The PDK used here is ASAP7 with modified .lib files: the timing, capacitance and power values were changed, while the .lef, .gds and wire RC files are unchanged. All results below are for the modified .lib, and differ from what the original PDK gives.

### config.mk
export PLATFORM = asap7
export DESIGN_NAME = sync_fifo_flags
export DESIGN_NICKNAME = d
export VERILOG_FILES = /design/src/rtl/sync_fifo_flags.sv
export SDC_FILE = /design/constraint.sdc
export NUM_CORES = 1
export LEC_CHECK = 0
export BC_NLDM_LIB_FILES = /design/modified/asap7sc7p5t_AO_RVT_FF_nldm_211120.lib /design/modified/asap7sc7p5t_INVBUF_RVT_FF_nldm_220122.lib /design/modified/asap7sc7p5t_OA_RVT_FF_nldm_211120.lib /design/modified/asap7sc7p5t_SIMPLE_RVT_FF_nldm_211120.lib /design/modified/asap7sc7p5t_SEQ_RVT_FF_nldm_220123.lib
export BUFFER_PORTS_ARGS = -buffer_cell BUFx4_ASAP7_75t_R
export CAP_MARGIN = 20
export CORE_ASPECT_RATIO = 0.6
export CORE_UTILIZATION = 50
export CORNER = BC
export CTS_CLUSTER_DIAMETER = 5
export CTS_CLUSTER_SIZE = 10
export DETAILED_ROUTE_END_ITERATION = 8
export GPL_ROUTABILITY_DRIVEN = 1
export GPL_TIMING_DRIVEN = 0
export PLACE_DENSITY = 0.68
export SYNTH_ARGS = -nofsm -noshare
export SYNTH_HDL_FRONTEND = slang
export SYNTH_SLANG_ARGS = --single-unit
### constraint.sdc
# times in ps, capacitances in fF
create_clock -name clk -period 250 [get_ports clk]
set_clock_uncertainty 10 [all_clocks]
set_input_delay 12.5 -clock clk [delete_from_list [all_inputs] [get_ports clk]]
set_output_delay 12.5 -clock clk [all_outputs]
set_load 5 [all_outputs]
### src/rtl/sync_fifo_flags.sv
// Single-clock FIFO with registered level/almost flags, synchronous flush and sticky ovf/udf.
// Define SYNC_FIFO_FWFT_EN for first-word-fall-through reads (rdv = ~rempty, rrq pops the head).
// Handshake: a write is taken when wdv=1 and wfull=0; a pop is taken when rrq=1 and rempty=0.
// Requests made against a full or empty FIFO are dropped and latch ovf or udf.

module sync_fifo_flags #(
    parameter int DWIDTH        = 16,
    parameter int AWIDTH        = 5,
    parameter int AFULL_THRESH  = 28,
    parameter int AEMPTY_THRESH = 4
) (
    input  logic              clk,
    input  logic              arst_n,
    input  logic              flush,
    input  logic              wdv,
    input  logic [DWIDTH-1:0] wdata,
    output logic              wfull,
    output logic              afull,
    input  logic              rrq,
    output logic              rdv,
    output logic [DWIDTH-1:0] rdata,
    output logic              rempty,
    output logic              aempty,
    output logic [AWIDTH:0]   level,
    output logic              ovf,
    output logic              udf
);

    localparam int              DEPTH = 2**AWIDTH;
    localparam logic [AWIDTH:0] AF_L  = (AWIDTH+1)'(AFULL_THRESH);
    localparam logic [AWIDTH:0] AE_L  = (AWIDTH+1)'(AEMPTY_THRESH);

    logic [DWIDTH-1:0] mem [DEPTH];
    logic [AWIDTH:0]   wptr, rptr, wptr_nx, rptr_nx, level_nx;
    logic              wr_ok, rd_ok, full_nx;

    assign wr_ok = wdv & ~wfull & ~flush;
    assign rd_ok = rrq & ~rempty & ~flush;

    always_comb begin
        wptr_nx = wptr + {{AWIDTH{1'b0}}, wr_ok};
        rptr_nx = rptr + {{AWIDTH{1'b0}}, rd_ok};
        if (flush) begin
            wptr_nx = '0;
            rptr_nx = '0;
        end
        // Full: same address, opposite wrap bit; the subtraction then yields DEPTH, not 0.
        level_nx = wptr_nx - rptr_nx;
        full_nx  = (wptr_nx[AWIDTH-1:0] == rptr_nx[AWIDTH-1:0]) &&
                   (wptr_nx[AWIDTH] != rptr_nx[AWIDTH]);
    end

    always_ff @(posedge clk or negedge arst_n) begin
        if (!arst_n) begin
            wptr   <= '0;
            rptr   <= '0;
            level  <= '0;
            wfull  <= 1'b0;
            afull  <= 1'b0;
            rempty <= 1'b1;
            aempty <= 1'b1;
            ovf    <= 1'b0;
            udf    <= 1'b0;
        end else begin
            wptr   <= wptr_nx;
            rptr   <= rptr_nx;
            level  <= level_nx;
            wfull  <= full_nx;
            afull  <= (level_nx >= AF_L);
            rempty <= (level_nx == '0);
            aempty <= (level_nx <= AE_L);
            if (flush) begin
                ovf <= 1'b0;
                udf <= 1'b0;
            end else begin
                if (wdv && wfull) ovf <= 1'b1;
                if (rrq && rempty) udf <= 1'b1;
            end
        end
    end

    always_ff @(posedge clk) begin
        if (wr_ok) mem[wptr[AWIDTH-1:0]] <= wdata;
    end

`ifdef SYNC_FIFO_FWFT_EN
    logic [DWIDTH-1:0] head_nx;

    // The next head is the word being written this edge when everything older has been popped.
    always_comb begin
        head_nx = rdata;
        if (level_nx != '0) begin
            if (wr_ok && (rptr_nx == wptr)) head_nx = wdata;
            else                            head_nx = mem[rptr_nx[AWIDTH-1:0]];
        end
    end

    always_ff @(posedge clk or negedge arst_n) begin
        if (!arst_n) rdata <= '0;
        else         rdata <= head_nx;
    end

    assign rdv = ~rempty;
`else
    always_ff @(posedge clk or negedge arst_n) begin
        if (!arst_n) begin
            rdv   <= 1'b0;
            rdata <= '0;
        end else begin
            rdv <= rd_ok;
            if (rd_ok) rdata <= mem[rptr[AWIDTH-1:0]];
        end
    end
`endif

endmodule

### asap7_excerpts/config.mk
# Some lines of asap7/config.mk
# A value set with ?= is a default, which the design's own settings replace.
export DONT_USE_CELLS          = *x1p*_ASAP7* *xp*_ASAP7*
export DONT_USE_CELLS          += SDF* ICG*
export IO_PLACER_H             ?= M4
export IO_PLACER_V             ?= M5
export MIN_ROUTING_LAYER       ?= M2
export MIN_CLK_ROUTING_LAYER   ?= M4
export MAX_ROUTING_LAYER       ?= M7
### asap7_excerpts/tech.lef
# Some lines of asap7/lef/asap7_tech_1x_201209.lef
LAYER M2
  TYPE ROUTING ;
  DIRECTION HORIZONTAL ;
  WIDTH 0.018 ;
  PITCH 0.045 0.036 ;
END M2
LAYER M3
  TYPE ROUTING ;
  DIRECTION VERTICAL ;
  PITCH 0.036 ;
  WIDTH 0.018 ;
END M3
LAYER M4
  TYPE ROUTING ;
  DIRECTION HORIZONTAL ;
  PITCH 0.048 ;
  WIDTH 0.024 ;
END M4
LAYER M5
  TYPE ROUTING ;
  DIRECTION VERTICAL ;
  PITCH 0.048 ;
  WIDTH 0.024 ;
END M5
LAYER M6
  TYPE ROUTING ;
  DIRECTION HORIZONTAL ;
  PITCH 0.064 ;
  WIDTH 0.032 ;
END M6
LAYER M7
  TYPE ROUTING ;
  DIRECTION VERTICAL ;
  PITCH 0.064 ;
  WIDTH 0.032 ;
  TYPE ROUTING ;
  DIRECTION VERTICAL ;
END M7
# Some lines of asap7/lef/asap7sc7p5t_28_R_1x_220121a.lef
SITE asap7sc7p5t
  CLASS CORE ;
  SIZE 0.054 BY 0.270 ;
END asap7sc7p5t
### asap7_excerpts/setRC.tcl
# Some lines of asap7/setRC.tcl
# Resistance in kohm and capacitance in fF, per um of wire. Final timing uses extracted values instead.
set_layer_rc -layer M2 -resistance 4.62311E-02 -capacitance 1.84542E-01
set_layer_rc -layer M3 -resistance 3.63251E-02 -capacitance 1.53955E-01
set_layer_rc -layer M4 -resistance 2.03083E-02 -capacitance 1.89434E-01
set_layer_rc -layer M5 -resistance 1.93005E-02 -capacitance 1.71593E-01
set_layer_rc -layer M6 -resistance 1.18619E-02 -capacitance 1.76146E-01
set_layer_rc -layer M7 -resistance 1.25311E-02 -capacitance 1.47030E-01
set_wire_rc -signal -resistance 3.23151E-02 -capacitance 1.73323E-01
set_wire_rc -clock -resistance 5.13971E-02 -capacitance 1.44549E-01
### asap7_excerpts/modified/cells.lib
/* modified .lib (not the original values) */
/* Excerpt of the modified library that the flow read. Cells: for some kinds of gate, the type with
   the most instances after synthesis (run 1). It also covers part of the worst setup path after
   synthesis (run 1). Some of that path's arcs have their delay table, with only the index points
   near the path's slews and loads. Where several tables fit an arc's edges, the slowest sets its
   delay; tables that set no delay on this path are left out. Further tables are examples, with
   their first few index points only. Units and nominal conditions, the same in each file, are given
   once. Other cells, attributes and tables are omitted. */
/* /design/modified/asap7sc7p5t_AO_RVT_FF_nldm_211120.lib (modified) */
library (asap7sc7p5t_AO_RVT_FF_nldm_211120) {
  delay_model : table_lookup;
  capacitive_load_unit (1,ff);
  leakage_power_unit : "1pW";
  time_unit : "1ps";
  voltage_unit : "1V";
  input_threshold_pct_fall : 50;
  input_threshold_pct_rise : 50;
  nom_voltage : 0.77;
  output_threshold_pct_fall : 50;
  output_threshold_pct_rise : 50;
  slew_lower_threshold_pct_fall : 10;
  slew_lower_threshold_pct_rise : 10;
  slew_upper_threshold_pct_fall : 90;
  slew_upper_threshold_pct_rise : 90;
  lu_table_template (delay_template_7x7_x1) {
    variable_1 : input_net_transition;
    variable_2 : total_output_net_capacitance;
  }
  power_lut_template (power_template_7x7_x1) {
    variable_1 : input_transition_time;
    variable_2 : total_output_net_capacitance;
  }
  cell (AO21x1_ASAP7_75t_R) {
    area : 0.08748;
    leakage_power () {
      value : 135.325;
    }
    pin (Y) {
      direction : output;
      function : "(A1 * A2) + (B)";
      timing () {
        related_pin : "A2";
        timing_sense : positive_unate;
        timing_type : combinational;
        cell_fall (delay_template_7x7_x1) {
          index_1 ("5, 10");
          index_2 ("0.72, 1.44");
          values ( \
            "12.4389, 14.4358", \
            "13.7032, 15.6925" \
          );
        }
      }
      internal_power () {
        related_pin : "B";
        when : "(!A1 * !A2)";
        rise_power (power_template_7x7_x1) {
          index_1 ("5, 10");
          index_2 ("0.72, 1.44, 2.88");
          values ( \
            "0.160686, 0.168246, 0.174801", \
            "0.152971, 0.159191, 0.165977" \
          );
        }
      }
    }
    pin (A1) {
      direction : input;
      capacitance : 0.576607;
    }
    pin (A2) {
      direction : input;
      capacitance : 0.589781;
    }
    pin (B) {
      direction : input;
      capacitance : 0.590051;
    }
  }
}
/* /design/modified/asap7sc7p5t_INVBUF_RVT_FF_nldm_220122.lib (modified) */
library (asap7sc7p5t_INVBUF_RVT_FF_nldm_211120) {
  lu_table_template (delay_template_7x7_x1) {
    variable_1 : input_net_transition;
    variable_2 : total_output_net_capacitance;
  }
  cell (BUFx2_ASAP7_75t_R) {
    area : 0.0729;
    leakage_power () {
      value : 69.5829;
    }
    pin (Y) {
      direction : output;
      function : "A";
    }
    pin (A) {
      direction : input;
      capacitance : 0.594353;
    }
  }
  cell (BUFx3_ASAP7_75t_R) {
    area : 0.08748;
    pin (Y) {
      direction : output;
      function : "A";
      timing () {
        related_pin : "A";
        timing_sense : positive_unate;
        timing_type : combinational;
        cell_rise (delay_template_7x7_x1) {
          index_1 ("5, 10, 20, 40");
          index_2 ("2.88, 5.76, 11.52, 23.04");
          values ( \
            "12.0763, 14.7133, 19.5497, 28.9069", \
            "13.4476, 16.0746, 20.9041, 30.2625", \
            "15.9205, 18.5589, 23.3492, 32.7108", \
            "19.2269, 21.8951, 26.7694, 36.0894" \
          );
        }
      }
    }
    pin (A) {
      direction : input;
      capacitance : 0.714318;
    }
  }
  cell (INVx1_ASAP7_75t_R) {
    area : 0.04374;
    leakage_power () {
      value : 36.8563;
    }
    pin (Y) {
      direction : output;
      function : "!A";
      timing () {
        related_pin : "A";
        timing_sense : negative_unate;
        timing_type : combinational;
        cell_rise (delay_template_7x7_x1) {
          index_1 ("5, 10, 20");
          index_2 ("0.72, 1.44, 2.88, 5.76");
          values ( \
            "3.24328, 4.47649, 6.89132, 11.6542", \
            "4.16623, 5.52662, 7.93057, 12.7183", \
            "5.47239, 7.2794, 10.1268, 14.9171" \
          );
        }
      }
    }
    pin (A) {
      direction : input;
      capacitance : 0.731576;
    }
  }
}
/* /design/modified/asap7sc7p5t_OA_RVT_FF_nldm_211120.lib (modified) */
library (asap7sc7p5t_OA_RVT_FF_nldm_211120) {
  lu_table_template (delay_template_7x7_x1) {
    variable_1 : input_net_transition;
    variable_2 : total_output_net_capacitance;
  }
  cell (OA211x2_ASAP7_75t_R) {
    area : 0.11664;
    leakage_power () {
      value : 128.548;
    }
    pin (Y) {
      direction : output;
      function : "(A1 * B * C) + (A2 * B * C)";
      timing () {
        related_pin : "A1";
        timing_sense : positive_unate;
        timing_type : combinational;
        cell_rise (delay_template_7x7_x1) {
          index_1 ("5, 10, 20");
          index_2 ("1.44, 2.88");
          values ( \
            "12.7769, 14.6807", \
            "13.7139, 15.5546", \
            "15.518, 17.4033" \
          );
        }
      }
    }
    pin (A1) {
      direction : input;
      capacitance : 0.508696;
    }
    pin (A2) {
      direction : input;
      capacitance : 0.536194;
    }
    pin (B) {
      direction : input;
      capacitance : 0.410796;
    }
    pin (C) {
      direction : input;
      capacitance : 0.420425;
    }
  }
}
/* /design/modified/asap7sc7p5t_SIMPLE_RVT_FF_nldm_211120.lib (modified) */
library (asap7sc7p5t_SIMPLE_RVT_FF_nldm_250407) {
  lu_table_template (delay_template_7x7) {
    variable_1 : input_net_transition;
    variable_2 : total_output_net_capacitance;
  }
  power_lut_template (power_template_7x7) {
    variable_1 : input_transition_time;
    variable_2 : total_output_net_capacitance;
  }
  cell (AND3x1_ASAP7_75t_R) {
    area : 0.08748;
    cell_leakage_power : 75.4443;
    leakage_power () {
      value : 75.4443;
    }
    pin (Y) {
      direction : output;
      function : "(A * B * C)";
      timing () {
        related_pin : "A";
        timing_sense : positive_unate;
        timing_type : combinational;
        cell_rise (delay_template_7x7) {
          index_1 ("5, 10, 20");
          index_2 ("0.72, 1.44");
          values ( \
            "9.62064, 11.1842", \
            "10.3876, 11.9425", \
            "11.908, 13.471" \
          );
        }
      }
    }
    pin (A) {
      direction : input;
      capacitance : 0.672922;
    }
    pin (B) {
      direction : input;
      capacitance : 0.63082;
    }
    pin (C) {
      direction : input;
      capacitance : 0.66478;
    }
  }
  cell (FAx1_ASAP7_75t_R) {
    area : 0.20412;
    cell_leakage_power : 149.793;
    leakage_power () {
      value : 149.793;
    }
    pin (CON) {
      direction : output;
      function : "(!A * !B) + (!A * !CI) + (!B * !CI)";
      timing () {
        related_pin : "B";
        timing_sense : negative_unate;
        timing_type : combinational;
        when : "(A * !CI)";
        cell_fall (delay_template_7x7) {
          index_1 ("10, 20");
          index_2 ("0.72, 1.44");
          values ( \
            "6.9181, 8.47946", \
            "8.39618, 9.97024" \
          );
        }
      }
    }
    pin (SN) {
      direction : output;
      function : "(A * B * !CI) + (A * !B * CI) + (!A * B * CI) + (!A * !B * !CI)";
    }
    pin (A) {
      direction : input;
      capacitance : 2.28847;
    }
    pin (B) {
      direction : input;
      capacitance : 2.51102;
    }
    pin (CI) {
      direction : input;
      capacitance : 1.84944;
    }
  }
  cell (NAND2x1_ASAP7_75t_R) {
    area : 0.08748;
    cell_leakage_power : 77.4042;
    leakage_power () {
      value : 77.4042;
    }
    pin (Y) {
      direction : output;
      function : "(!A) + (!B)";
    }
    pin (A) {
      direction : input;
      capacitance : 0.895553;
    }
    pin (B) {
      direction : input;
      capacitance : 0.896856;
    }
  }
  cell (NAND3x1_ASAP7_75t_R) {
    area : 0.16038;
    pin (Y) {
      direction : output;
      function : "(!A) + (!B) + (!C)";
      timing () {
        related_pin : "C";
        timing_sense : negative_unate;
        timing_type : combinational;
        cell_rise (delay_template_7x7) {
          index_1 ("5, 10");
          index_2 ("0.72, 1.44");
          values ( \
            "8.92398, 10.6028", \
            "10.2517, 11.938" \
          );
        }
      }
    }
    pin (A) {
      direction : input;
      capacitance : 1.17916;
    }
    pin (B) {
      direction : input;
      capacitance : 1.14703;
    }
    pin (C) {
      direction : input;
      capacitance : 1.10673;
    }
  }
  cell (NOR2x1_ASAP7_75t_R) {
    area : 0.08748;
    cell_leakage_power : 74.3141;
    leakage_power () {
      value : 74.3141;
    }
    pin (Y) {
      direction : output;
      function : "(!A * !B)";
      timing () {
        related_pin : "A";
        timing_sense : negative_unate;
        timing_type : combinational;
        cell_rise (delay_template_7x7) {
          index_1 ("5, 10, 20");
          index_2 ("0.72, 1.44, 2.88");
          values ( \
            "4.1873, 5.35312, 7.6333", \
            "4.93943, 6.14246, 8.43404", \
            "5.90842, 7.34275, 9.88908" \
          );
        }
      }
      internal_power () {
        related_pin : "B";
        rise_power (power_template_7x7) {
          index_1 ("5, 10, 20");
          index_2 ("0.72, 1.44");
          values ( \
            "0.891649, 0.912255", \
            "0.868739, 0.885827", \
            "0.86469, 0.873361" \
          );
        }
      }
    }
    pin (A) {
      direction : input;
      capacitance : 0.838869;
    }
    pin (B) {
      direction : input;
      capacitance : 0.850226;
    }
  }
  cell (OR3x1_ASAP7_75t_R) {
    area : 0.08748;
    cell_leakage_power : 109.21;
    leakage_power () {
      value : 109.21;
    }
    pin (Y) {
      direction : output;
      function : "(A) + (B) + (C)";
      timing () {
        related_pin : "B";
        timing_sense : positive_unate;
        timing_type : combinational;
        cell_fall (delay_template_7x7) {
          index_1 ("5, 10, 20");
          index_2 ("0.72, 1.44");
          values ( \
            "14.0283, 15.9004", \
            "14.8006, 16.6678", \
            "16.4066, 18.2723" \
          );
        }
      }
    }
    pin (A) {
      direction : input;
      capacitance : 0.607936;
    }
    pin (B) {
      direction : input;
      capacitance : 0.570264;
    }
    pin (C) {
      direction : input;
      capacitance : 0.601029;
    }
  }
  cell (TIEHIx1_ASAP7_75t_R) {
    area : 0.04374;
    cell_leakage_power : 1.00322;
    leakage_power () {
      value : 1.00322;
    }
    pin (H) {
      direction : output;
      function : "1";
    }
  }
  cell (XNOR2x2_ASAP7_75t_R) {
    area : 0.16038;
    cell_leakage_power : 253.159;
    leakage_power () {
      value : 253.159;
    }
    pin (Y) {
      direction : output;
      function : "(A * B) + (!A * !B)";
      timing () {
        related_pin : "A";
        timing_sense : non_unate;
        timing_type : combinational;
        cell_rise (delay_template_7x7) {
          index_1 ("5, 10");
          index_2 ("1.44, 2.88");
          values ( \
            "14.5147, 16.1019", \
            "15.3235, 16.9144" \
          );
        }
      }
    }
    pin (A) {
      direction : input;
      capacitance : 0.844147;
    }
    pin (B) {
      direction : input;
      capacitance : 0.791185;
    }
  }
}
/* /design/modified/asap7sc7p5t_SEQ_RVT_FF_nldm_220123.lib (modified) */
library (asap7sc7p5t_SEQ_RVT_FF_nldm_220123) {
  lu_table_template (delay_template_7x7) {
    variable_1 : input_net_transition;
    variable_2 : total_output_net_capacitance;
  }
  power_lut_template (passive_power_template_7x1) {
    variable_1 : input_transition_time;
  }
  cell (DFFASRHQNx1_ASAP7_75t_R) {
    area : 0.37908;
    pin (QN) {
      direction : output;
      function : "IQN";
      timing () {
        related_pin : "CLK";
        timing_sense : non_unate;
        timing_type : rising_edge;
        cell_rise (delay_template_7x7) {
          index_1 ("5, 10");
          index_2 ("0.72, 1.44, 2.88");
          values ( \
            "19.9497, 21.8569, 25.0049", \
            "20.7679, 22.6805, 25.83" \
          );
        }
      }
    }
    pin (CLK) {
      direction : input;
      capacitance : 0.407553;
    }
    pin (D) {
      direction : input;
      capacitance : 0.504977;
    }
    pin (RESETN) {
      direction : input;
      capacitance : 0.650356;
    }
    pin (SETN) {
      direction : input;
      capacitance : 0.943213;
    }
    ff (IQN,IQNN) {
      clear : "!SETN";
      clocked_on : "CLK";
      next_state : "!D";
      preset : "!RESETN";
    }
  }
  cell (DFFHQNx1_ASAP7_75t_R) {
    area : 0.2916;
    leakage_power () {
      value : 191.386;
    }
    pin (QN) {
      direction : output;
      function : "IQN";
    }
    pin (CLK) {
      direction : input;
      capacitance : 0.422828;
      internal_power () {
        when : "(!D * !QN)";
        fall_power (passive_power_template_7x1) {
          index_1 ("5, 10");
          values ( \
            "0.934321, 0.926779" \
          );
        }
      }
    }
    pin (D) {
      direction : input;
      capacitance : 0.503293;
    }
    ff (IQN,IQNN) {
      clocked_on : "CLK";
      next_state : "!D";
    }
  }
}
Results with the modified .lib:
# [After elaboration in Yosys (flattened, before gate mapping)]
# Memories as Yosys holds them, arrays and structs flattened. A register that Yosys moved wholly into a read port is not among the register bits.
# Index checks and enable logic that the tools add are counted.
[classes] addsub=3 order_cmp=2 n_eq_ne=2 muxes=8 bitwise=7 reduce_logical=7
[op_table] op="6-bit by 1-bit adder with 6-bit output" n=2
[op_table] op="6-bit 2-to-1 mux" n=2
[op_table] op="6-bit by 5-bit greater-or-equal comparator with 1-bit output, second input constant" n=1
[op_table] op="6-bit by 3-bit <= comparator with 1-bit output, second input constant" n=1
[op_table] op="6-bit logical NOT" n=1
[op_table] op="1-bit 2-to-1 mux" n=6
[op_table] op="6-bit subtractor" n=1
[op_table] op="5-bit == test" n=1
[op_table] op="1-bit bitwise AND" n=4
[op_table] op="2-bit nonzero test" n=2
[op_table] op="1-bit logical AND" n=3
[op_table] op="1-bit NOT" n=3
[op_table] op="1-bit logical NOT" n=1
[op_table] op="1-bit != test" n=1
[word_totals] regBits=25 mem_bits_rw=512 input_bits=21 elab_cells=40 memories=1
[mem_list] name="mem" depth=32 width=16 rd=1 rd_ports_with_merged_regs=1 wr=1 line_no="33" source="logic [DWIDTH-1:0] mem [DEPTH];"

# [Logic depth before layout (Yosys ltp)]
# Gate-level depths: netlist (run 1).
[logic_depth] word_depth=7 mapped_depth=15 depth_no_buf=12

# [Worst setup path after synthesis (run 1)]
# No wires, ideal clock.
[synth_path] path_kind="register -> register" startpoint="reg rptr[1]" endpoint="reg afull" setup_time_ps=8.1 arrival_time_ps=197.9 t_required_ps=231.9 path_slack_ps=34.0 path_stages_with_launch=14 path_buffers=3 path_cell_list="DFFASRHQNx1 -> BUFx3 -> BUFx3 -> BUFx2 -> INVx1 -> OR3x1 -> AO21x1 -> INVx1 -> FAx1 -> INVx1 -> FAx1 -> FAx1 -> OR4x1 -> NAND3x1"
[synth_between] elab_chain_len=4
[synth_rtl] element="start, declared" line_no="34" source="logic [AWIDTH:0] wptr, rptr, wptr_nx, rptr_nx, level_nx;"
[synth_rtl] element="start signal, assigned" line_no="66" source="rptr <= rptr_nx;"
[synth_rtl] element="6-bit by 1-bit adder with 6-bit output" line_no="42" source="rptr_nx = rptr + {{AWIDTH{1'b0}}, rd_ok};"
[synth_rtl] element="6-bit 2-to-1 mux" line_no="43" source="if (flush) begin"
[synth_rtl] element="named net rptr_nx[1]" line_no="34"
[synth_rtl] element="6-bit subtractor" line_no="48" source="level_nx = wptr_nx - rptr_nx;"
[synth_rtl] element="6-bit by 5-bit greater-or-equal comparator with 1-bit output" line_no="69" source="afull <= (level_nx >= AF_L);"
[synth_rtl] element="end signal, assigned" line_no="69"
[synth_rtl] element="end, declared" line_no="18" source="output logic afull,"
# The timed path passes the listed nets, and every way through them passes these cells.
# A chain may end at the register's enable or synchronous reset.

# [Final worst setup path (run 1)]
[layout_path] startpoint="reg rptr[1]" endpoint="reg aempty"
[layout_between] elab_chain_len=4
[layout_rtl] element="6-bit by 1-bit adder with 6-bit output" line_no="42"
[layout_rtl] element="6-bit 2-to-1 mux" line_no="43"
[layout_rtl] element="named net rptr_nx[1]" line_no="34"
[layout_rtl] element="6-bit subtractor" line_no="48"
[layout_rtl] element="6-bit by 3-bit <= comparator with 1-bit output" line_no="71" source="aempty <= (level_nx <= AE_L);"
[layout_rtl] element="end signal, assigned" line_no="71"
[layout_rtl] element="end, declared" line_no="23" source="output logic aempty,"
# The timed path passes the listed nets, and every way through them passes these cells.

# [The excerpt's cells in the synthesized netlist (run 1)]
[synth_cell_usage] cell="DFFHQNx1" n=512 total_area_um2=149.299
[synth_cell_usage] cell="AO21x1" n=504 total_area_um2=44.090
[synth_cell_usage] cell="NOR2x1" n=457 total_area_um2=39.978
[synth_cell_usage] cell="INVx1" n=307 total_area_um2=13.428
[synth_cell_usage] cell="NAND2x1" n=277 total_area_um2=24.232
[synth_cell_usage] cell="OA211x2" n=257 total_area_um2=29.976
[synth_cell_usage] cell="BUFx2" n=251 total_area_um2=18.298
[synth_cell_usage] cell="OR3x1" n=139 total_area_um2=12.160
[synth_cell_usage] cell="AND3x1" n=52 total_area_um2=4.549
[synth_cell_usage] cell="DFFASRHQNx1" n=41 total_area_um2=15.542
[synth_cell_usage] cell="BUFx3" n=12 total_area_um2=1.050
[synth_cell_usage] cell="NAND3x1" n=4 total_area_um2=0.642
[synth_cell_usage] cell="XNOR2x2" n=4 total_area_um2=0.642
[synth_cell_usage] cell="FAx1" n=3 total_area_um2=0.612
[synth_cell_usage] cell="TIEHIx1" n=1 total_area_um2=0.044
[synth_cell_usage] cell="types not in the excerpt (19)" n=172 total_area_um2=18.837
[synth_cell_usage] cell="total" n=2993 total_area_um2=373.379

# [Slew, load and delay along the worst setup path after synthesis (run 1)]
# No wires, ideal clock.
[synth_launch] path_kind="register -> register" launch_clk_at_ps=0.0
[synth_arcs] cell="DFFASRHQNx1" arc="CLK to QN" edge_in_out="rise to rise" input_slew_ps=0.0 load_cap_fF=0.71 arc_delay_ps=19.1
[synth_arcs] cell="BUFx3" arc="A to Y" edge_in_out="rise to rise" input_slew_ps=7.2 load_cap_fF=4.67 arc_delay_ps=14.3
[synth_arcs] cell="BUFx3" arc="A to Y" edge_in_out="rise to rise" input_slew_ps=11.4 load_cap_fF=8.05 arc_delay_ps=18.3
[synth_arcs] cell="BUFx2" arc="A to Y" edge_in_out="rise to rise" input_slew_ps=17.5 load_cap_fF=5.55 arc_delay_ps=20.5
[synth_arcs] cell="INVx1" arc="A to Y" edge_in_out="rise to fall" input_slew_ps=17.8 load_cap_fF=1.76 arc_delay_ps=6.7
[synth_arcs] cell="OR3x1" arc="B to Y" edge_in_out="fall to fall" input_slew_ps=8.1 load_cap_fF=1.16 arc_delay_ps=15.7
[synth_arcs] cell="AO21x1" arc="A2 to Y" edge_in_out="fall to fall" input_slew_ps=7.9 load_cap_fF=0.73 arc_delay_ps=13.2
[synth_arcs] cell="INVx1" arc="A to Y" edge_in_out="fall to rise" input_slew_ps=6.8 load_cap_fF=3.01 arc_delay_ps=7.5
[synth_arcs] cell="FAx1" arc="B to CON" edge_in_out="rise to fall" input_slew_ps=12.4 load_cap_fF=0.73 arc_delay_ps=7.3
[synth_arcs] cell="INVx1" arc="A to Y" edge_in_out="fall to rise" input_slew_ps=10.6 load_cap_fF=1.85 arc_delay_ps=6.3
[synth_arcs] cell="FAx1" arc="CI to CON" edge_in_out="rise to fall" input_slew_ps=8.6 load_cap_fF=3.69 arc_delay_ps=12.4
[synth_arcs] cell="FAx1" arc="B to SN" edge_in_out="fall to fall" input_slew_ps=22.1 load_cap_fF=2.51 arc_delay_ps=27.3
[synth_arcs] cell="OR4x1" arc="A to Y" edge_in_out="fall to fall" input_slew_ps=21.7 load_cap_fF=1.07 arc_delay_ps=19.9
[synth_arcs] cell="NAND3x1" arc="C to Y" edge_in_out="fall to rise" input_slew_ps=8.6 load_cap_fF=0.50 arc_delay_ps=9.4
[synth_path_end] arrival_time_ps=197.9 t_required_ps=231.9 path_slack_ps=34.0

Results with the modified .lib:
==> results of run 1 <==
==> worst paths after layout <==
check | from | end | slack, ps
worst max-delay path | rptr[1] | aempty | 10
worst min-delay path | arst_n | rdata[4] | 2
worst max register to register | rptr[1] | aempty | 10
worst min register to register | mem[15][13] | mem[15][13] | 16
max in group asynchronous | arst_n | rempty | 175
min in group clk | wdata[1] | mem[31][1] | 3
==> metrics by stage <==
step / power [mW] / util [%] / setup TNS (ps) / worst slack [ps]
3_3_place_gp: 7.800 / 52.04 / -1.530 / -1.530
2_1_floorplan: 7.202 / - / 0 / 34.02
5_1_grt: 13.44 / 56.30 / 0 / 1.670
4_1_cts: 13.22 / 56.31 / 0 / 4.861
6_report: 13.28 / 56.30 / 0 / 9.813
3_5_place_dp: 7.813 / 52.04 / -0.8015 / -0.8015
==> worst reg2reg max path, stage delays in order (launching register included) <==
cell	delay (ps)
DFFASRHQNx1_ASAP7_75t_R	20
BUFx3_ASAP7_75t_R	16
BUFx3_ASAP7_75t_R	25
BUFx3_ASAP7_75t_R	28
INVx1_ASAP7_75t_R	10
OR3x1_ASAP7_75t_R	17
AO21x1_ASAP7_75t_R	14
INVx1_ASAP7_75t_R	8
FAx1_ASAP7_75t_R	8
INVx1_ASAP7_75t_R	7
FAx1_ASAP7_75t_R	13
FAx1_ASAP7_75t_R	10
INVx1_ASAP7_75t_R	7
AOI21x1_ASAP7_75t_R	9
OR2x2_ASAP7_75t_R	13
AND5x1_ASAP7_75t_R	17
==> per-layer routing <==
layer | up-vias | part of all wire [%]
M7 | - | 0
M6 | 0 | 0.22
M5 | 34 | 2.1
M4 | 290 | 20
M3 | 2904 | 42
M2 | 16020 | 36
M1 | 10370 | -
==> cell families (layout without fill, tap and decap cells) <==
family | after synthesis | in the layout
and+or+nand+nor | 1012 | 1012
adders and majority gates | 3 | 3
xor gates and xnor gates | 6 | 6
other | 1 | 41
buffers and inverters | 574 | 823
DFF | 553 | 553
AOI/OAI and AO/OA | 844 | 844
==> area by class of cell <==
type | count | area, um2 | area share (%)
buffer | 264 | 19.57 | 4.687
clock buffer | 88 | 23.27 | 5.574
clock inverter | 5 | 0.5249 | 0.1257
inverter | 309 | 13.54 | 3.244
multi-input combinational | 1865 | 175.3 | 42.00
sequential | 553 | 164.8 | 39.48
tap | 196 | 5.715 | 1.369
tie | 41 | 1.793 | 0.4296
timing repair buffer | 157 | 12.89 | 3.087
==> cells in the final DEF, fill, tap and decap left out, drive strengths merged <==
master / instances
CKINVDC: 1
FA: 3
OA211: 257
XOR2: 2
AND5: 4
OA31: 1
OR5: 1
TIEHI: 41
INV: 313
OR4: 21
DFFHQN: 512
AO21: 504
AO31: 1
DFFASRHQN: 41
AND3: 52
OR3: 140
NAND3: 4
AND4: 4
AOI211: 1
OA21: 42
OR2: 5
OAI21: 3
NOR3: 1
NOR2: 457
AND2: 46
AOI21: 3
XNOR2: 4
BUF: 509
AO33: 32
NAND2: 277
==> state kept, by name (all words and copies together) (netlist names), 6 cells and up <==
name   flops
rdata     16
rptr       6
level      6
wptr       6
mem      512
==> power groups by stage <==
stage | Sequential, mW | Clock, mW | Combinational (mW)
2_1_floorplan | 4.98 | 0 | 2.22
3_3_place_gp | 4.99 | 0 | 2.81
3_5_place_dp | 4.99 | 0 | 2.82
4_1_cts | 4.91 | 5.42 | 2.89
5_1_grt | 4.91 | 5.54 | 2.99
6_report | 4.90 | 5.44 | 2.94
==> timing repair <==
item                                   4_1_cts  5_1_grt
resized for setup                            0        2
setup buffers                                1        0
setup endpoints to repair                    1        3
pin swaps                                    1        0
hold buffers                               107        0
endpoints found under the hold margin      584        0
==> impl_results.html, run 1 <==
<table>
<tr><th>Metric</th><th>Value</th></tr>
<tr><th colspan="2">Synth</th></tr>
<tr><td>Share of Yosys cell area claimed by the top area cell type</td><td>39.99%</td></tr>
<tr><td>Synthesized cell area</td><td>373.4 um2</td></tr>
<tr><td>Fraction of registers with async set/reset</td><td>7.414%</td></tr>
<tr><td>Yosys warns</td><td>1</td></tr>
<tr><td>Arithmetic-cell share of the synthesized area counting full adders, half adders and majority gates</td><td>0.1640%</td></tr>
<tr><td>Count of distinct cell types in the synthesized netlist</td><td>34</td></tr>
<tr><td>Compound-cell area share of the yosys netlist</td><td>22.59%</td></tr>
<tr><td>Simple logic cell fraction of the synthesized area</td><td>23.95%</td></tr>
<tr><td>Part of the Yosys area used for sequential elements</td><td>44.15%</td></tr>
<tr><td>Area leader, netlist</td><td>DFFHQNx1_ASAP7_75t_R</td></tr>
<tr><td>Top cell types by occurrence after synthesis</td><td>512 x DFFHQNx1_ASAP7_75t_R, 504 x AO21x1_ASAP7_75t_R, 457 x NOR2x1_ASAP7_75t_R</td></tr>
<tr><td>Number of flip-flops and latches in the synthesized netlist</td><td>553</td></tr>
<tr><td>Combinational family with the most area after synthesis</td><td>simple AND/OR/NAND/NOR gates</td></tr>
<tr><td>Mean post-synth cell area</td><td>0.1248 um2</td></tr>
<tr><td>Most frequently used flop master after synthesis</td><td>DFFHQNx1_ASAP7_75t_R</td></tr>
<tr><td>XOR/XNOR share of the synthesized area</td><td>0.2577%</td></tr>
<tr><td>Synthesized instance count</td><td>2993</td></tr>
<tr><td>Synth area leaders</td><td>DFFHQNx1_ASAP7_75t_R 40%, AO21x1_ASAP7_75t_R 12%, NOR2x1_ASAP7_75t_R 11%</td></tr>
<tr><td>Cell with the most instances after synthesis</td><td>DFFHQNx1_ASAP7_75t_R</td></tr>
<tr><th colspan="2">Setup path</th></tr>
<tr><td>Nature of the critical path endpoint</td><td>flip-flop</td></tr>
<tr><td>Count of cells along the worst register-to-register path</td><td>15</td></tr>
<tr><td>Kind of start point of the critical path</td><td>flip-flop</td></tr>
<tr><td>CP max stage delay</td><td>25 ps</td></tr>
<tr><td>Data required, critical path</td><td>301 ps</td></tr>
<tr><td>List of cells traversed by the critical path</td><td>BUFx3 -&gt; BUFx3 -&gt; BUFx3 -&gt; INVx1 -&gt; OR3x1 -&gt; AO21x1 -&gt; INVx1 -&gt; FAx1 -&gt; INVx1 -&gt; FAx1 -&gt; FAx1 -&gt; INVx1 -&gt; AOI21x1 -&gt; OR2x2 -&gt; AND5x1</td></tr>
<tr><td>Critical path depth in cells</td><td>15</td></tr>
<tr><td>Top cell by count, worst path</td><td>INVx1_ASAP7_75t_R</td></tr>
<tr><td>Count of buffer and inverter cells on the critical path</td><td>7</td></tr>
<tr><td>Biggest fanout along the worst timing path</td><td>10</td></tr>
<tr><td>Top cell family by delay on the critical path</td><td>buffers and inverters</td></tr>
<tr><td>Worst Path Class, Setup</td><td>flip-flop to flip-flop</td></tr>
<tr><td>Arrival time of the worst setup path</td><td>291 ps</td></tr>
<tr><td>Slowest stage cell, crit path</td><td>BUFx3_ASAP7_75t_R</td></tr>
<tr><th colspan="2">Floorplan</th></tr>
<tr><td>IO Pins</td><td>50</td></tr>
<tr><td>Die ar.</td><td>863.6 um2</td></tr>
<tr><td>Number of cell rows</td><td>78</td></tr>
<tr><td>Width of the die</td><td>37.28 um</td></tr>
<tr><td>Starting Density</td><td>50.36%</td></tr>
<tr><td>Core region area</td><td>741.5 um2</td></tr>
<tr><td>Vertical die dimension</td><td>23.17 um</td></tr>
<tr><th colspan="2">Drt</th></tr>
<tr><td>Detailed-route wire length</td><td>11430 um</td></tr>
<tr><td>1st-pass router iterations</td><td>5</td></tr>
<tr><td>Initial DRC count</td><td>1010</td></tr>
<tr><td>Number of vias after detailed routing</td><td>29620</td></tr>
<tr><td>Avg WL per Cell</td><td>3.287 um</td></tr>
<tr><td>Routed wl M3</td><td>4769 um</td></tr>
<tr><td>Sum of routed wire segments on M2</td><td>4144 um</td></tr>
<tr><td>Detailed-route DRC error count</td><td>0</td></tr>
<tr><td>Antenna violation net count after detailed routing</td><td>0</td></tr>
<tr><td>Routed wl M4</td><td>2257 um</td></tr>
<tr><td>Via count normalized by instance count</td><td>8.516</td></tr>
<tr><th colspan="2">Final layout</th></tr>
<tr><td>Post-synthesis to final-layout area growth</td><td>11.81%</td></tr>
<tr><td>Total non-filler cell area in the finished layout</td><td>417.5 um2</td></tr>
<tr><td>Fraction of layout instances using a drive strength above 1</td><td>27.51%</td></tr>
<tr><td>Final nets</td><td>3282</td></tr>
<tr><td>Final instance count without filler cells</td><td>3478</td></tr>
<tr><td>Antenna cells</td><td>0</td></tr>
<tr><td>Filler instances</td><td>3660</td></tr>
<tr><th colspan="2">Timing</th></tr>
<tr><td>Final setup violation count</td><td>0</td></tr>
<tr><td>Final hold viol count</td><td>0</td></tr>
<tr><td>Fin crit period</td><td>240.2 ps</td></tr>
<tr><td>Worst Tran Pin Value</td><td>129.8 ps</td></tr>
<tr><td>Final Hold Slack</td><td>2.385 ps</td></tr>
<tr><td>Final period utilization</td><td>96.07%</td></tr>
<tr><td>Unrepaired setup endpoints after global routing</td><td>no</td></tr>
<tr><td>Number of pins exceeding their max-slew limit in the final report</td><td>0</td></tr>
<tr><td>Worst slew margin relative to its limit</td><td>59.43%</td></tr>
<tr><td>Achievable Freq</td><td>4163 MHz</td></tr>
<tr><th colspan="2">Pwr</th></tr>
<tr><td>Total leakage power</td><td>348.0 nW</td></tr>
<tr><td>Pwr dens</td><td>31800 mW/mm2</td></tr>
<tr><td>Sw frac</td><td>20.21%</td></tr>
<tr><td>Relative contribution of combinational cells to total power</td><td>22.1%</td></tr>
<tr><td>Register share of total power</td><td>36.9%</td></tr>
<tr><td>Switching power</td><td>2.683 mW</td></tr>
<tr><td>Clock power frac</td><td>40.9%</td></tr>
<tr><td>Highest ir drop seen on vdd</td><td>9345 uV</td></tr>
<tr><td>Internal</td><td>10.59 mW</td></tr>
<tr><th colspan="2">Global routing</th></tr>
<tr><td>Vias in the first global route</td><td>25140</td></tr>
<tr><td>GRT M3 Usage</td><td>27.38%</td></tr>
<tr><td>Wire length of the first global-routing pass</td><td>15960 um</td></tr>
<tr><td>Largest net degree at the start of global routing</td><td>42</td></tr>
<tr><td>Gr busiest metal</td><td>M2</td></tr>
<tr><td>GRT overflow</td><td>0</td></tr>
<tr><td>M4 Use GR</td><td>9.676%</td></tr>
<tr><td>Routing usage on M2</td><td>37.40%</td></tr>
<tr><td>Overall fraction of global-route tracks in use</td><td>15.52%</td></tr>
<tr><th colspan="2">Place</th></tr>
<tr><td>Cell Count Post-Placement</td><td>3278</td></tr>
<tr><td>Area after detailed placement</td><td>385.8 um2</td></tr>
<tr><td>Routability cong.</td><td>0.6629</td></tr>
<tr><td>DP HPWL</td><td>8334 um</td></tr>
<tr><td>Number of buffers added on ports</td><td>49</td></tr>
<tr><th colspan="2">Job</th></tr>
<tr><td>Max-capacitance violation count</td><td>0</td></tr>
<tr><th colspan="2">Clocking</th></tr>
<tr><td>CTS H-tree depth</td><td>3</td></tr>
<tr><td>Clock transition at the registers of the reported paths</td><td>8 ps</td></tr>
<tr><td>Clock tree sinks</td><td>553</td></tr>
<tr><td>Number of clock buffers inserted by TritonCTS</td><td>67</td></tr>
<tr><td>Bufs on Longest Clock Path</td><td>3</td></tr>
<tr><td>Clock latency at the later pin of the worst-skew pair</td><td>70 ps</td></tr>
<tr><td>Clock tree root buffer cell</td><td>BUFx8_ASAP7_75t_R</td></tr>
<tr><td>CTS tree</td><td>built</td></tr>
<tr><th colspan="2">Hold path</th></tr>
<tr><td>Worst Hold Class</td><td>primary input to async pin</td></tr>
<tr><th colspan="2">Outcome</th></tr>
<tr><td>Result of the run</td><td>finished clean</td></tr>
</table>
No activity file was read; power rests on OpenSTA's default activity.
==> inputs of run 2 (changes only) <==
- PLACE_DENSITY: 0.68 -> 0.65
Results with the modified .lib:
==> impl_results.html, run 2 (synthesized netlist as in run 1, its figures left out) <==
<table>
<tr><th>Metric</th><th>Value</th></tr>
<tr><th colspan="2">Floorplan</th></tr>
<tr><td>Die ar.</td><td>863.6 um2</td></tr>
<tr><td>IO Pins</td><td>50</td></tr>
<tr><td>Vertical die dimension</td><td>23.17 um</td></tr>
<tr><td>Core region area</td><td>741.5 um2</td></tr>
<tr><td>Width of the die</td><td>37.28 um</td></tr>
<tr><td>Number of cell rows</td><td>78</td></tr>
<tr><td>Starting Density</td><td>50.36%</td></tr>
<tr><th colspan="2">Clocking</th></tr>
<tr><td>Clock tree root buffer cell</td><td>BUFx8_ASAP7_75t_R</td></tr>
<tr><td>Number of clock buffers inserted by TritonCTS</td><td>66</td></tr>
<tr><td>Clock latency at the later pin of the worst-skew pair</td><td>67 ps</td></tr>
<tr><td>CTS tree</td><td>built</td></tr>
<tr><td>Bufs on Longest Clock Path</td><td>3</td></tr>
<tr><td>CTS H-tree depth</td><td>3</td></tr>
<tr><td>Clock transition at the registers of the reported paths</td><td>7 ps</td></tr>
<tr><td>Clock tree sinks</td><td>553</td></tr>
<tr><th colspan="2">Drt</th></tr>
<tr><td>Avg WL per Cell</td><td>3.437 um</td></tr>
<tr><td>Number of vias after detailed routing</td><td>30140</td></tr>
<tr><td>Via count normalized by instance count</td><td>8.670</td></tr>
<tr><td>Routed wl M3</td><td>4857 um</td></tr>
<tr><td>Initial DRC count</td><td>951</td></tr>
<tr><td>Detailed-route wire length</td><td>11950 um</td></tr>
<tr><td>Sum of routed wire segments on M2</td><td>4378 um</td></tr>
<tr><td>Routed wl M4</td><td>2415 um</td></tr>
<tr><td>Detailed-route DRC error count</td><td>0</td></tr>
<tr><td>Antenna violation net count after detailed routing</td><td>0</td></tr>
<tr><td>1st-pass router iterations</td><td>5</td></tr>
<tr><th colspan="2">Pwr</th></tr>
<tr><td>Highest ir drop seen on vdd</td><td>11080 uV</td></tr>
<tr><td>Sw frac</td><td>20.32%</td></tr>
<tr><td>Relative contribution of combinational cells to total power</td><td>22.4%</td></tr>
<tr><td>Register share of total power</td><td>37.3%</td></tr>
<tr><td>Total leakage power</td><td>347.5 nW</td></tr>
<tr><td>Switching power</td><td>2.670 mW</td></tr>
<tr><td>Clock power frac</td><td>40.3%</td></tr>
<tr><td>Internal</td><td>10.47 mW</td></tr>
<tr><td>Pwr dens</td><td>31510 mW/mm2</td></tr>
<tr><th colspan="2">Timing</th></tr>
<tr><td>Total Negative Setup Slacks</td><td>0 ps</td></tr>
<tr><td>Unrepaired setup endpoints after global routing</td><td>no</td></tr>
<tr><td>Fin crit period</td><td>239.3 ps</td></tr>
<tr><td>Worst slew margin relative to its limit</td><td>51.75%</td></tr>
<tr><td>Number of pins exceeding their max-slew limit in the final report</td><td>0</td></tr>
<tr><td>Final period utilization</td><td>95.73%</td></tr>
<tr><td>Final setup violation count</td><td>0</td></tr>
<tr><td>Worst Tran Pin Value</td><td>154.4 ps</td></tr>
<tr><td>Final hold viol count</td><td>0</td></tr>
<tr><td>Achievable Freq</td><td>4178 MHz</td></tr>
<tr><th colspan="2">Setup path</th></tr>
<tr><td>Nature of the critical path endpoint</td><td>flip-flop</td></tr>
<tr><td>Setup crit start</td><td>rptr[0]</td></tr>
<tr><td>Worst r2r dst</td><td>rdata[2]</td></tr>
<tr><td>Worst Path Class, Setup</td><td>flip-flop to flip-flop</td></tr>
<tr><td>Startpoint of the lowest-slack register-to-register path</td><td>rptr[0]</td></tr>
<tr><td>Kind of start point of the critical path</td><td>flip-flop</td></tr>
<tr><td>Biggest fanout along the worst timing path</td><td>19</td></tr>
<tr><td>Count of cells along the worst register-to-register path</td><td>9</td></tr>
<tr><td>Flop2flop setup slack</td><td>11 ps</td></tr>
<tr><td>Data required, critical path</td><td>301 ps</td></tr>
<tr><td>Critical path endpoint</td><td>rdata[2]</td></tr>
<tr><td>Arrival time of the worst setup path</td><td>290 ps</td></tr>
<tr><th colspan="2">Final layout</th></tr>
<tr><td>Top library cells by usage in the layout, fill and taps aside</td><td>512 x DFFHQNx1_ASAP7_75t_R, 504 x AO21x1_ASAP7_75t_R, 457 x NOR2x1_ASAP7_75t_R, 372 x BUFx2_ASAP7_75t_R, 307 x INVx1_ASAP7_75t_R</td></tr>
<tr><td>Antenna cells</td><td>0</td></tr>
<tr><td>Filler instances</td><td>3713</td></tr>
<tr><td>Fraction of layout instances using a drive strength above 1</td><td>27.59%</td></tr>
<tr><td>Max reg flops</td><td>512</td></tr>
<tr><td>Post-synthesis to final-layout area growth</td><td>11.66%</td></tr>
<tr><td>Final nets</td><td>3284</td></tr>
<tr><td>Most common cell after layout, fill and taps aside</td><td>DFFHQNx1_ASAP7_75t_R</td></tr>
<tr><td>Final instance count without filler cells</td><td>3476</td></tr>
<tr><th colspan="2">Global routing</th></tr>
<tr><td>Largest net degree at the start of global routing</td><td>42</td></tr>
<tr><td>Overall fraction of global-route tracks in use</td><td>16.18%</td></tr>
<tr><td>Wire length of the first global-routing pass</td><td>16480 um</td></tr>
<tr><td>GRT overflow</td><td>0</td></tr>
<tr><td>Vias in the first global route</td><td>25130</td></tr>
<tr><th colspan="2">Place</th></tr>
<tr><td>Routability cong.</td><td>0.6805</td></tr>
<tr><td>Number of buffers added on ports</td><td>49</td></tr>
<tr><td>Cell Count Post-Placement</td><td>3278</td></tr>
<tr><td>DP HPWL</td><td>8741 um</td></tr>
<tr><th colspan="2">Hold path</th></tr>
<tr><td>Worst Hold Class</td><td>primary input to async pin</td></tr>
<tr><th colspan="2">Job</th></tr>
<tr><td>Max-capacitance violation count</td><td>0</td></tr>
<tr><th colspan="2">Outcome</th></tr>
<tr><td>Result of the run</td><td>finished clean</td></tr>
</table>
## run 2: cell type report
class,instances,area (um2),share of cell area [%]
tie cells,41,1.793,0.4302
inverters,309,13.54,3.249
plain buffers,264,19.55,4.690
clock inverters,2,0.4520,0.1084
flip-flops and latches,553,164.8,39.54
multi-input cells,1865,175.3,42.06
clock buffers,86,22.56,5.410
well taps,196,5.715,1.371
repair buffers,160,13.11,3.144
## run 2: metal layers
layer | global-route usage [%] | up-vias | part of all wire, %
M5 | 2.381 | 44 | 2.2
M2 | 39.57 | 16260 | 37
M4 | 10.51 | 354 | 20
M3 | 27.68 | 3102 | 41
M7 | 0 | - | 0
M6 | 0 | 2 | 0.28
M1 | - | 10370 | -
## run 2: how the worst min path moves through the flow
stage	start	to	slack, ps	cells after the start
floorplan	arst_n	aempty	-11	0
global placement	mem[7][10]	mem[7][10]	16	2
detailed placement	mem[15][2]	mem[15][2]	16	2
CTS	wdata[0]	mem[31][0]	0.4	6
global route	wdata[0]	mem[31][0]	2	6
finish	arst_n	rdata[4]	2	5
## run 2: worst max-delay path, cell delays in order (launching register included)
cell,delay [ps]
DFFASRHQNx1_ASAP7_75t_R,20
BUFx3_ASAP7_75t_R,20
INVx2_ASAP7_75t_R,9
BUFx3_ASAP7_75t_R,24
BUFx2_ASAP7_75t_R,28
OA211x2_ASAP7_75t_R,21
OR3x1_ASAP7_75t_R,21
AO33x2_ASAP7_75t_R,29
OR4x1_ASAP7_75t_R,26
OA21x2_ASAP7_75t_R,10
## run 2: through the flow
step           instance area (um2)  util (%)  hold WS [ps]  setup WS (ps)  total power [mW]
2_1_floorplan                375.1         -        -11.43          34.02             7.202
3_3_place_gp                 385.8     52.04         15.86         0.6145             7.801
3_5_place_dp                 385.8     52.04         15.73         0.6897             7.816
4_1_cts                      416.9     56.22        0.4245         0.1146             13.08
5_1_grt                      416.9     56.23         2.278          3.731             13.31
6_report                     416.9     56.23         1.959          10.66             13.14
## run 2: what timing repair did
item | CTS | global route
endpoints found under the hold margin | 585 | 0
endpoints found under the setup margin | 0 | 3
gates resized for setup | 0 | 1
hold buffers | 110 | 0
setup buffers | 0 | 1
## run 2: power groups by stage
stage	clock [mW]	sequential [mW]	combinational, mW
6_report	5.29	4.90	2.94
5_1_grt	5.40	4.91	2.99
4_1_cts	5.28	4.91	2.89
3_5_place_dp	0	4.99	2.83
3_3_place_gp	0	4.99	2.81
2_1_floorplan	0	4.98	2.22
